## src/rtl/btn_conditioner.sv

```systemverilog
// rtl/btn_conditioner.sv - push-button synchroniser, debouncer, press pulse and auto-repeat step generator
`timescale 1ns/1ps

module btn_conditioner #(
    parameter int               N_BTN           = 5,
    parameter int               DEBOUNCE_CYCLES = 250000,
    parameter int               REPEAT_DELAY    = 6250000,
    parameter int               REPEAT_PERIOD   = 2500000,
    parameter logic [N_BTN-1:0] REPEAT_MASK     = 5'b01110
) (
    input  logic             CLK25M,
    input  logic             RST,
    input  logic [N_BTN-1:0] BTN_RAW,
    output logic [N_BTN-1:0] BTN_LEVEL,
    output logic [N_BTN-1:0] BTN_PRESS,
    output logic [N_BTN-1:0] BTN_STEP,
    output logic             BTN_ANY
);

    localparam int DB_W   = $clog2(DEBOUNCE_CYCLES);
    localparam int RP_MAX = (REPEAT_DELAY > REPEAT_PERIOD) ? REPEAT_DELAY : REPEAT_PERIOD;
    localparam int RP_W   = $clog2(RP_MAX);

    localparam logic [DB_W-1:0] DB_LAST    = DB_W'(DEBOUNCE_CYCLES - 1);
    localparam logic [RP_W-1:0] DELAY_LAST = RP_W'(REPEAT_DELAY - 1);
    localparam logic [RP_W-1:0] PERIOD_LAST = RP_W'(REPEAT_PERIOD - 1);

    typedef enum logic [1:0] {
        S_IDLE,
        S_HOLD_DELAY,
        S_HOLD_REPEAT
    } state_t;

    logic [N_BTN-1:0] w_rise;
    logic             r_any;

    for (genvar g = 0; g < N_BTN; g++) begin : g_btn
        logic            r_sync1;
        logic            r_sync2;
        logic            r_level;
        logic            r_press;
        logic            r_step;
        logic [DB_W-1:0] r_db_cnt;
        logic            w_db_last;
        logic            w_fall;
        state_t          r_state;
        state_t          w_state_nxt;
        logic [RP_W-1:0] r_rp_cnt;
        logic [RP_W-1:0] w_rp_cnt_nxt;
        logic            w_step_nxt;

        assign w_db_last = (r_db_cnt == DB_LAST);
        // Level edges are decoded one cycle early so pulses line up with the new level.
        assign w_rise[g] = r_sync2 & ~r_level & w_db_last;
        assign w_fall    = ~r_sync2 & r_level & w_db_last;

        always_ff @(posedge CLK25M or posedge RST) begin
            if (RST) begin
                r_sync1  <= 1'b0;
                r_sync2  <= 1'b0;
                r_level  <= 1'b0;
                r_db_cnt <= '0;
                r_press  <= 1'b0;
            end else begin
                r_sync1 <= BTN_RAW[g];
                r_sync2 <= r_sync1;
                if (r_sync2 == r_level) begin
                    r_db_cnt <= '0;
                end else if (w_db_last) begin
                    r_level  <= r_sync2;
                    r_db_cnt <= '0;
                end else begin
                    r_db_cnt <= r_db_cnt + 1'b1;
                end
                r_press <= w_rise[g];
            end
        end

        always_ff @(posedge CLK25M or posedge RST) begin
            if (RST) begin
                r_state  <= S_IDLE;
                r_rp_cnt <= '0;
                r_step   <= 1'b0;
            end else begin
                r_state  <= w_state_nxt;
                r_rp_cnt <= w_rp_cnt_nxt;
                r_step   <= w_step_nxt;
            end
        end

        always_comb begin
            w_state_nxt  = r_state;
            w_rp_cnt_nxt = r_rp_cnt;
            w_step_nxt   = 1'b0;
            if (w_fall) begin
                w_state_nxt  = S_IDLE;
                w_rp_cnt_nxt = '0;
            end else begin
                case (r_state)
                    S_IDLE: begin
                        if (w_rise[g]) begin
                            w_step_nxt   = 1'b1;
                            w_rp_cnt_nxt = '0;
                            w_state_nxt  = REPEAT_MASK[g] ? S_HOLD_DELAY : S_HOLD_REPEAT;
                        end
                    end
                    S_HOLD_DELAY: begin
                        if (r_rp_cnt == DELAY_LAST) begin
                            w_step_nxt   = 1'b1;
                            w_rp_cnt_nxt = '0;
                            w_state_nxt  = S_HOLD_REPEAT;
                        end else begin
                            w_rp_cnt_nxt = r_rp_cnt + 1'b1;
                        end
                    end
                    S_HOLD_REPEAT: begin
                        // Unmasked buttons park here with the counter idle until release.
                        if (REPEAT_MASK[g]) begin
                            if (r_rp_cnt == PERIOD_LAST) begin
                                w_step_nxt   = 1'b1;
                                w_rp_cnt_nxt = '0;
                            end else begin
                                w_rp_cnt_nxt = r_rp_cnt + 1'b1;
                            end
                        end
                    end
                    default: begin
                        w_state_nxt  = S_IDLE;
                        w_rp_cnt_nxt = '0;
                    end
                endcase
            end
        end

        assign BTN_LEVEL[g] = r_level;
        assign BTN_PRESS[g] = r_press;
        assign BTN_STEP[g]  = r_step;
    end

    always_ff @(posedge CLK25M or posedge RST) begin
        if (RST) begin
            r_any <= 1'b0;
        end else begin
            r_any <= |w_rise;
        end
    end

    assign BTN_ANY = r_any;

endmodule

```

## config.mk

```make
export PLATFORM = ihp-sg13g2
export DESIGN_NAME = btn_conditioner
export DESIGN_NICKNAME = d
export VERILOG_FILES = /design/src/rtl/btn_conditioner.sv
export SDC_FILE = /design/constraint.sdc
export NUM_CORES = 1
export LEC_CHECK = 0
export ABC_AREA = 1
export BUFFER_PORTS_ARGS = -buffer_cell sg13g2_buf_2
export CORE_MARGIN = 30
export CORE_UTILIZATION = 40
export DETAILED_ROUTE_END_ITERATION = 16
export HOLD_SLACK_MARGIN = 0.06
export SKIP_CTS_REPAIR_TIMING = 1
export SLEW_MARGIN = 20
export SYNTH_ARGS = -nofsm -noshare
export SYNTH_HDL_FRONTEND = slang
export SYNTH_SLANG_ARGS = --single-unit
export TNS_END_PERCENT = 30
```

## constraint.sdc

```tcl
create_clock -name CLK25M -period 5.3 [get_ports CLK25M]
set_clock_uncertainty 0.05 [all_clocks]
set_input_delay 0.265 -clock CLK25M [delete_from_list [all_inputs] [get_ports CLK25M]]
set_output_delay 0.265 -clock CLK25M [all_outputs]
set_load 0.02 [all_outputs]
```

==> results of run 1 <==
-- per-layer routing --
layer | part of all wire (%) | routed length, um | global-route usage [%] | up-vias
Metal1 | - | - | - | 3994
Metal2 | 55 | 14400 | 12.46 | 3264
Metal3 | 43 | 11150 | 7.802 | 91
Metal4 | 1.7 | 452 | 0.03588 | 0
Metal5 | 0 | 0 | 0 | -
-- report_power, final --
| part | switching [mW] | internal (mW) |
|---|---|---|
| clock network | 0.435 | 0.896 |
| logic | 0.0310 | 0.0116 |
| registers | 0.00391 | 1.98 |
| total | 0.470 | 2.89 |
-- layout make-up --
| type | instances | area share (%) |
|---|---|---|
| Timing Repair Buffer | 67 | 3.029 |
| Multi-Input combinational cell | 730 | 33.77 |
| Sequential cell | 193 | 50.11 |
| Inverter | 176 | 5.087 |
| Clock buffer | 49 | 7.972 |
| Clock inverter | 1 | 0.02885 |
-- worst paths after layout --
path,start,end,slack [ns],cells after the start
max,g_btn[3].r_db_cnt[12],g_btn[3].r_rp_cnt[4],3.38,11
min,RST,g_btn[1].r_db_cnt[16],0.14,2
max reg2reg,g_btn[3].r_db_cnt[12],g_btn[3].r_rp_cnt[4],3.38,11
min reg2reg,g_btn[3].r_sync1,g_btn[3].r_sync2,0.14,0
max in group asynchronous,RST,g_btn[3].r_rp_cnt[11],3.90,7
min in group CLK25M,g_btn[3].r_sync1,g_btn[3].r_sync2,0.14,0
-- metrics by stage --
step / setup slack, ns / utilization [%] / hold WS (ns) / cell area [um^2]
final: 3.382 / 44.78 / 0.1371 / 18870
after global routing: 3.098 / 44.78 / 0.09872 / 18870
after CTS: 3.338 / 44.59 / -0.1066 / 18790
after detailed placement: 3.357 / 41.01 / 0.1345 / 17280
after global placement: 3.403 / 41.01 / 0.1350 / 17280
after floorplan: 1.503 / - / 0.1336 / 17100
-- flip-flops by register name, summed over array words and instances, names as in the netlist, 5 cells and up --
name and cells:
g_btn.r_db_cnt 90, g_btn.r_level 5, g_btn.r_sync2 5, g_btn.r_state 8, g_btn.r_press 5, g_btn.r_rp_cnt 69
g_btn.r_sync1 5, g_btn.r_step 5
-- kinds of logic (layout without fill, tap and decap cells) --
family | after synthesis | in the layout
AOI/OAI and AO/OA | 63 | 63
DFF | 193 | 193
buffers and inverters | 216 | 293
and+or+nand+nor | 663 | 663
xor gates and xnor gates | 4 | 4
-- layout by cell type, fill, tap and decap left out --
master         count
nor3_2            17
buf_16            16
a22oi_1            7
xnor2_1            4
buf_1             40
nor4_2             1
nand2_2            5
nor3_1           126
nand3b_1           5
nand2b_2           1
nand3_1           55
nand2_1          121
nand4_1           36
inv_2              1
a21oi_1           25
nor2_1           211
dfrbpq_1         193
buf_2             22
inv_1            176
nor4_1            23
a21o_1             4
dlygate4sd3_1      5
nor2b_1           31
buf_8             33
nor2_2             1
o21ai_1           27
nor2b_2            1
and3_1             6
nand2b_1          17
and2_1             6
-- worst max-delay path, cell delays in order, from the launching register on --
cell	delay (ns)
dfrbpq_1	0.18
inv_1	0.08
nor2_1	0.10
nand4_1	0.12
nor3_1	0.16
nand3_1	0.24
nand3_1	0.19
buf_1	0.18
buf_1	0.18
nand2_1	0.10
o21ai_1	0.10
and3_1	0.13
==> results.sh, run 1 <==
export IMPL_ys_ff_latch=193
export IMPL_syn2layout_area_growth_pct=10.35
export IMPL_fillCellCount=2524
export IMPL_multi_input_area_um2=6372
export IMPL_routed_wl_um=26000
export IMPL_routed_wire_length_per_instance_um=21.38
export IMPL_drtAntennaViolNets=0
export IMPL_clock_path_buffers=3
export IMPL_layoutNonFillerInstCount=1216
export IMPL_maxCapViolCount=0
export IMPL_ir_worst_vdd_v=0.005148
export IMPL_post_route_drc_count=0
export IMPL_synth_top_area_share_pct=55.30
export IMPL_clkTransAtPathRegs_ns=0.03
export IMPL_status="finished, violations left"
export IMPL_hpwl_um=19570
export IMPL_cts_sinks=193
export IMPL_crit_required_ns=5.50
export IMPL_total_power_mw=3.360
export IMPL_muxShareOfSynthArea_pct=0
export IMPL_fp_dieW_um=266.8
export IMPL_dp_cells=1161
export IMPL_hold_path_class="in2async"
export IMPL_clock_latency_ns=0.37
export IMPL_overflow=0
export IMPL_finalCritPeriodShare_pct=36.19
export IMPL_rows=54
export IMPL_drt_first_pass_iters=5
export IMPL_syn_nets=1146
export IMPL_worstPathArrival_ns=2.12
export IMPL_power_density_nw_per_um2=178.1
export IMPL_grt_start_max_net_pins=17
export IMPL_yosys_top_cells_area="dfrbpq_1 55%, nor2_1 9.0%, nor3_1 6.7%"
export IMPL_ys_seq_area_share_pct=55.30
export IMPL_synth_flop_cell="dfrbpq_1"
export IMPL_yosysMostFrequentCell="nor2_1"
export IMPL_worst_pin_slew_ns=0.4257
export IMPL_slew_headroom_pct=83.02
export IMPL_core_um2=42130
export IMPL_nWellTaps=0
export IMPL_post_drt_via_cell_ratio=6.044
export IMPL_netlist_instances=1139
export IMPL_finalMaxSlewViolations=0
export IMPL_syn_cell_area_um2=17100
export IMPL_diodes=0
export IMPL_crit_path_max_fanout=7
export IMPL_p_leak_nw=1541
export IMPL_nets=1224
export IMPL_first_global_vias=7619
export IMPL_period_needed_ns=1.918
export IMPL_synth_area_leader_cell="dfrbpq_1"
export IMPL_start_util_pct=40.59
export IMPL_grt_pass1_wl_um=44260
export IMPL_dr_first_iter_drc_count=239
export IMPL_cts_tree="done"
export IMPL_avgSynthCellArea_um2=15.01
export IMPL_htreeDepth=5
export IMPL_synth_compound_area_share_pct=3.500
export IMPL_place_gp_congestion=0.4677
export IMPL_track_usage_pct=4.954
export IMPL_drv_fanout=1
export IMPL_seq_area_um2=9455
export IMPL_max_freq_mhz=521.3
export IMPL_cts_root_buf="buf_8"
export IMPL_setup_viol=0
export IMPL_layout_drive_gt1_share_pct=8.059
export IMPL_crit_path_end_kind="flip-flop"
export IMPL_rsz0062_at_grt="no"
export IMPL_numCtsBuffers=49
export IMPL_path_class="reg2reg"
export IMPL_io_pin_count=23
export IMPL_numPortBuffers=22
export IMPL_violations="fanout limit"
export IMPL_die_h_um=266.8
export IMPL_vias=7349
export IMPL_synth_comb_area_leader="simple AND/OR/NAND/NOR gates"
export IMPL_hold_viol=0
export IMPL_yosys_area_share_simple_pct=33.43
export IMPL_die_area_um2=71160
export IMPL_synth_xor_area_share_pct=0.3396
export IMPL_yosysWarnings=1
export IMPL_start_kind="flip-flop"
export IMPL_antenna_found_initial=0
export IMPL_yosysUniqueCellTypes=28
export IMPL_netlist_top_cells_count="211 x nor2_1, 193 x dfrbpq_1, 175 x inv_1"
export IMPL_fin_tns_setup_ns=0
Power figures use the tool's default switching activity.
==> inputs of run 2 (changes only) <==
==> constraint.sdc (replaced) <==
create_clock -name CLK25M -period 1.85 [get_ports CLK25M]
set_clock_uncertainty 0.05 [all_clocks]
set_input_delay 0.0925 -clock CLK25M [delete_from_list [all_inputs] [get_ports CLK25M]]
set_output_delay 0.0925 -clock CLK25M [all_outputs]
set_load 0.02 [all_outputs]
==> run 2 against run 1 <==
  * The flow still finishes with violations (fanout limit)
  * Sequential share of layout area decreased by 1.4 points
  * Via count increased by 2.0%
  * Wire length increased by 0.41%
  * Worst hold slack got worse by 0.012 ns
  * Power increased to 2.9 times the previous value
  * Combinational power increased to 3.0 times the previous value
  * Core utilization increased by 1.2 points
  * Maximum frequency increased by 10%
  * Clock power increased to 2.9 times the previous value
  * First-iteration DRC count increased by 44%
  * Worst setup slack got worse by 3.3 ns
  * Non-clock buffer count increased by 57
  * Critical endpoint is now g_btn[1].r_db_cnt[15]
==> results.sh, run 2 (synthesis results as in run 1) <==
export IMPL_vias=7496
export IMPL_layout_drive_gt1_share_pct=9.191
export IMPL_crit_path_end_kind="flip-flop"
export IMPL_timing_rr_start="g_btn[1].r_db_cnt[0]"
export IMPL_largest_register="g_btn.r_db_cnt"
export IMPL_slew_headroom_pct=87.19
export IMPL_overflow=0
export IMPL_clock_latency_ns=0.38
export IMPL_multi_input_area_um2=6419
export IMPL_cts_sinks=193
export IMPL_grt_pass1_wl_um=43670
export IMPL_power_density_nw_per_um2=496.5
export IMPL_grt_start_max_net_pins=17
export IMPL_post_drt_via_cell_ratio=5.888
export IMPL_rrSetupSlack_ns=0.11
export IMPL_status="finished, violations left"
export IMPL_ir_worst_vdd_v=0.007034
export IMPL_violations="fanout limit"
export IMPL_hold_path_class="in2reg"
export IMPL_worst_pin_slew_ns=0.3211
export IMPL_fp_dieW_um=266.8
export IMPL_worstHoldStart="BTN_RAW[2]"
export IMPL_start_util_pct=40.59
export IMPL_path_class="reg2reg"
export IMPL_cts_root_buf="buf_8"
export IMPL_period_needed_ns=1.741
export IMPL_worst_r2r_path_depth=10
export IMPL_die_area_um2=71160
export IMPL_first_global_vias=7423
export IMPL_hpwl_um=19560
export IMPL_worstReg2RegEnd="g_btn[1].r_db_cnt[15]"
export IMPL_crit_path_max_fanout=5
export IMPL_finalInstanceArea_um2=19390
export IMPL_io_pin_count=23
export IMPL_fin_tns_setup_ns=0
export IMPL_diodes=0
export IMPL_largest_register_ffs=90
export IMPL_final_cell_mix="208 x nor2_1, 193 x dfrbpq_1, 172 x inv_1"
export IMPL_max_freq_mhz=574.4
export IMPL_core_um2=42130
export IMPL_place_gp_congestion=0.4679
export IMPL_cp_common_cell="nor3_2"
export IMPL_rows=54
export IMPL_finalCritPeriodShare_pct=94.11
export IMPL_clkTransAtPathRegs_ns=0.03
export IMPL_setup_viol=0
export IMPL_post_route_drc_count=0
export IMPL_finalMaxSlewViolations=0
export IMPL_numCtsBuffers=49
export IMPL_fillCellCount=2494
export IMPL_rsz0062_at_grt="yes"
export IMPL_layoutNonFillerInstCount=1273
export IMPL_crit_required_ns=2.04
export IMPL_dr_first_iter_drc_count=344
export IMPL_routed_wl_um=26110
export IMPL_drtAntennaViolNets=0
export IMPL_fin_util_pct=46.03
export IMPL_maxCapViolCount=0
export IMPL_crit_chain="nand2_2, nor3_2, nand4_1, nor3_2, nand4_1, nor3_2, buf_1, and2_1, nor2_1, nor2_1"
export IMPL_seq_area_um2=9455
export IMPL_nWellTaps=0
export IMPL_syn2layout_area_growth_pct=13.40
export IMPL_drt_first_pass_iters=5
export IMPL_crit_path_max_incr_delay_ns=0.23
export IMPL_track_usage_pct=4.875
export IMPL_clock_path_buffers=3
export IMPL_htreeDepth=5
export IMPL_cp_slowest_cell="nand4_1"
export IMPL_p_leak_nw=1512
export IMPL_die_h_um=266.8
export IMPL_placed_area_um2=17500
export IMPL_dp_cells=1188
export IMPL_hold_depth=2
export IMPL_hold_path_end="g_btn[2].r_sync1"
export IMPL_routed_wire_length_per_instance_um=20.51
export IMPL_hold_viol=0
export IMPL_numPortBuffers=22
export IMPL_start_kind="flip-flop"
export IMPL_largestRegisters="g_btn.r_db_cnt: 90 flops, g_btn.r_rp_cnt: 69 flops, g_btn.r_state: 8 flops"
export IMPL_cts_tree="done"
export IMPL_drv_fanout=1
export IMPL_nets=1281
export IMPL_layout_cells_most_common="nor2_1"
export IMPL_holdWs_ns=0.1253
export IMPL_worstPathArrival_ns=1.94
export IMPL_antenna_found_initial=0
-- run 2: cell types whose count changed in the layout (fill, tap and decap cells not counted), sizes merged --
cell and delta:
dlygate4sd3 +1, buf +56
-- run 2: metal layers --
layer   routed length, um  GRT usage, %  up-vias
Metal1                  -             -     4093
Metal2              14080         11.95     3313
Metal3              11490         7.953       88
Metal4                537             0        2
Metal5                  3             0        -
-- run 2: worst max path at each step --
stage / slack, ns / startpoint / end / depth (start not counted)
final: 0.11 / g_btn[1].r_db_cnt[0] / g_btn[1].r_db_cnt[15] / 10
after global placement: 0.12 / g_btn[2].r_db_cnt[0] / g_btn[2].r_rp_cnt[18] / 10
after detailed placement: 0.04 / g_btn[2].r_db_cnt[0] / g_btn[2].r_rp_cnt[18] / 10
after CTS: 0.03 / g_btn[2].r_db_cnt[0] / g_btn[2].r_rp_cnt[18] / 10
after global routing: -0.03 / g_btn[1].r_db_cnt[0] / g_btn[1].r_db_cnt[15] / 10
after floorplan: 0.34 / g_btn[2].r_db_cnt[0] / g_btn[2].r_rp_cnt[18] / 12
-- run 2: power breakdown --
group	switching [mW]	internal, mW
logic	0.0908	0.0377
clock network	1.25	2.57
registers	0.0110	5.67
total	1.35	8.28
-- run 2: final cells by class --
| cell class | instances | area share (%) |
|---|---|---|
| Sequential cell | 193 | 48.76 |
| Multi-Input combinational cell | 730 | 33.11 |
| Clock buffer | 49 | 7.757 |
| Timing Repair Buffer | 124 | 5.343 |
| Inverter | 176 | 5.006 |
| Clock inverter | 1 | 0.02807 |
-- run 2: critical path: cells and delay by family (launching register included) --
kind          cells  cell delay (ns)
simple gates      9             1.25
flops             1             0.20
buf+inv           1             0.13
-- run 2: stage by stage --
step	setup WS [ns]	total power, mW
floorplan	0.3368	5.812
global placement	0.1167	5.855
detailed placement	0.03542	5.857
CTS	0.03308	9.687
global route	-0.03443	9.870
finish	0.1090	9.627
==> inputs of run 3 (changes only) <==
--- a/config.mk
+++ b/config.mk
@@ -11,6 +11,7 @@
 export CORE_UTILIZATION = 40
 export DETAILED_ROUTE_END_ITERATION = 16
 export HOLD_SLACK_MARGIN = 0.06
+export PLACE_DENSITY = 0.55
 export SKIP_CTS_REPAIR_TIMING = 1
 export SLEW_MARGIN = 20
 export SYNTH_ARGS = -nofsm -noshare
==> run 3 against run 2 <==
  * The flow still finishes with violations (fanout limit)
  * Worst setup slack got worse by 0.0037 ns
  * Maximum frequency fell by 0.21%
  * Worst hold slack worse by 0.022 ns
  * Die area is the same
  * Power is essentially flat
  * Clock-buffer cell count stayed put
  * Combinational power barely moved
  * Register-to-register slack barely moved
  * Critical path type unchanged
  * Critical endpoint is now g_btn[2].r_rp_cnt[22]
==> results.sh, run 3 (synthesis results as in run 1) <==
export IMPL_nWellTaps=0
export IMPL_fin_tns_setup_ns=0
export IMPL_hold_path_class="in2async"
export IMPL_setup_viol=0
export IMPL_io_pin_count=23
export IMPL_rows=54
export IMPL_crit_path_max_fanout=7
export IMPL_cts_root_buf="buf_8"
export IMPL_maxCapViolCount=0
export IMPL_fillCellCount=2526
export IMPL_cts_tree="done"
export IMPL_final_cell_mix="209 x nor2_1, 192 x dfrbpq_1, 175 x inv_1"
export IMPL_wl_metal3_um=12160
export IMPL_finalMaxSlewViolations=0
export IMPL_antenna_found_initial=0
export IMPL_hpwl_um=20310
export IMPL_total_power_mw=9.637
export IMPL_cp_common_cell="nand3_1"
export IMPL_cp_slowest_cell="nand4_1"
export IMPL_power_density_nw_per_um2=494.3
export IMPL_overflow=0
export IMPL_fp_dieW_um=266.8
export IMPL_largest_register_ffs=90
export IMPL_cp_top_family="simple AND/OR/NAND/NOR gates"
export IMPL_wl_metal4_um=506
export IMPL_die_area_um2=71160
export IMPL_path_buf_inv=1
export IMPL_drv_fanout=1
export IMPL_finalCritPeriodShare_pct=94.31
export IMPL_period_needed_ns=1.745
export IMPL_start_util_pct=40.59
export IMPL_metal2Wirelength_um=14860
export IMPL_crit_chain="nand2_1, nor3_2, nand4_1, nand3_1, nand3_1, buf_1, nor3_2, nand3_1, nand2_1, a21oi_1"
export IMPL_status="finished, violations left"
export IMPL_syn2layout_area_growth_pct=14.01
export IMPL_core_um2=42130
export IMPL_crit_required_ns=2.05
export IMPL_routed_wire_length_per_instance_um=21.30
export IMPL_clock_path_buffers=3
export IMPL_worstPathArrival_ns=1.94
export IMPL_clock_latency_ns=0.37
export IMPL_fin_util_pct=46.27
export IMPL_first_global_vias=7588
export IMPL_dr_first_iter_drc_count=262
export IMPL_rsz0062_at_grt="yes"
export IMPL_grt_pass1_wl_um=44650
export IMPL_largestRegisters="g_btn.r_db_cnt: 90 flops, g_btn.r_rp_cnt: 69 flops, g_btn.r_state: 8 flops"
export IMPL_dr_max_layer_used="Metal4"
export IMPL_track_usage_pct=5.063
export IMPL_path_class="reg2reg"
export IMPL_nets=1300
export IMPL_ir_worst_vdd_v=0.009367
export IMPL_htreeDepth=5
export IMPL_grt_start_max_net_pins=17
export IMPL_routed_wl_um=27520
export IMPL_crit_path_max_incr_delay_ns=0.22
export IMPL_slew_headroom_pct=85.74
export IMPL_violations="fanout limit"
export IMPL_p_leak_nw=1502
export IMPL_numCtsBuffers=49
export IMPL_seq_area_um2=9457
export IMPL_clkTransAtPathRegs_ns=0.03
export IMPL_drtAntennaViolNets=0
export IMPL_crit_path_end_kind="flip-flop"
export IMPL_die_h_um=266.8
export IMPL_post_route_drc_count=0
export IMPL_post_drt_via_cell_ratio=5.906
export IMPL_multi_input_area_um2=6412
export IMPL_layout_drive_gt1_share_pct=8.591
export IMPL_hold_viol=0
export IMPL_layout_cells_most_common="nor2_1"
export IMPL_place_gp_congestion=0.4700
export IMPL_numPortBuffers=22
export IMPL_largest_register="g_btn.r_db_cnt"
export IMPL_vias=7631
export IMPL_drt_first_pass_iters=4
export IMPL_diodes=0
export IMPL_start_kind="flip-flop"
export IMPL_worst_pin_slew_ns=0.3576
export IMPL_cts_sinks=193
export IMPL_max_freq_mhz=573.2
-- run 3: worst register-to-register path: cells and delay by family, from the launching register on --
family                 cells  stage delay, ns
AO/OA/AOI/OAI              1            0.05
AND/OR/NAND/NOR            8            1.19
buffers and inverters      1            0.13
flip-flops                 1            0.19
-- run 3: area by class of cell --
cell class | count | share of cell area (%)
Multi-Input combinational cell | 730 | 32.89
Timing Repair Buffer | 143 | 5.901
Inverter | 176 | 4.952
Sequential cell | 193 | 48.51
Clock buffer | 49 | 7.716
Clock inverter | 1 | 0.02792
-- run 3: stage by stage --
step	cells	instance area (um^2)	setup WS [ns]	hold WS, ns
final	1292	19490	0.1053	0.1033
after global routing	1292	19490	-0.04030	0.08352
after CTS	1241	19010	0.07842	-0.2753
after detailed placement	1191	17500	0.08072	0.1341
after global placement	1191	17500	0.1012	0.1346
after floorplan	1139	17100	0.3368	0.07473
-- run 3: path summary, 6_finish.rpt --
check                                     start                     to  slack (ns)  cells after the start
min                                         RST       g_btn[1].r_sync1        0.10                      3
min in group CLK25M                  BTN_RAW[1]       g_btn[1].r_sync1        0.14                      2
max in group asynchronous                   RST  g_btn[2].r_rp_cnt[14]        1.28                      4
max reg2reg                g_btn[2].r_db_cnt[0]  g_btn[2].r_rp_cnt[22]        0.11                     10
min reg2reg                    g_btn[0].r_sync1       g_btn[0].r_sync2        0.14                      0
max                        g_btn[2].r_db_cnt[0]  g_btn[2].r_rp_cnt[22]        0.11                     10
-- run 3: metal layers --
metal | vias to the layer above | global-route usage (%)
Metal2 | 3390 | 12.37
Metal5 | - | 0
Metal1 | 4141 | -
Metal3 | 100 | 8.292
Metal4 | 0 | 0
-- run 3: where the power goes --
group	total (mW)	internal [mW]	switching (mW)
registers	5.69	5.67	0.0116
logic	0.130	0.0366	0.0934
clock network	3.82	2.57	1.25
total	9.64	8.28	1.36
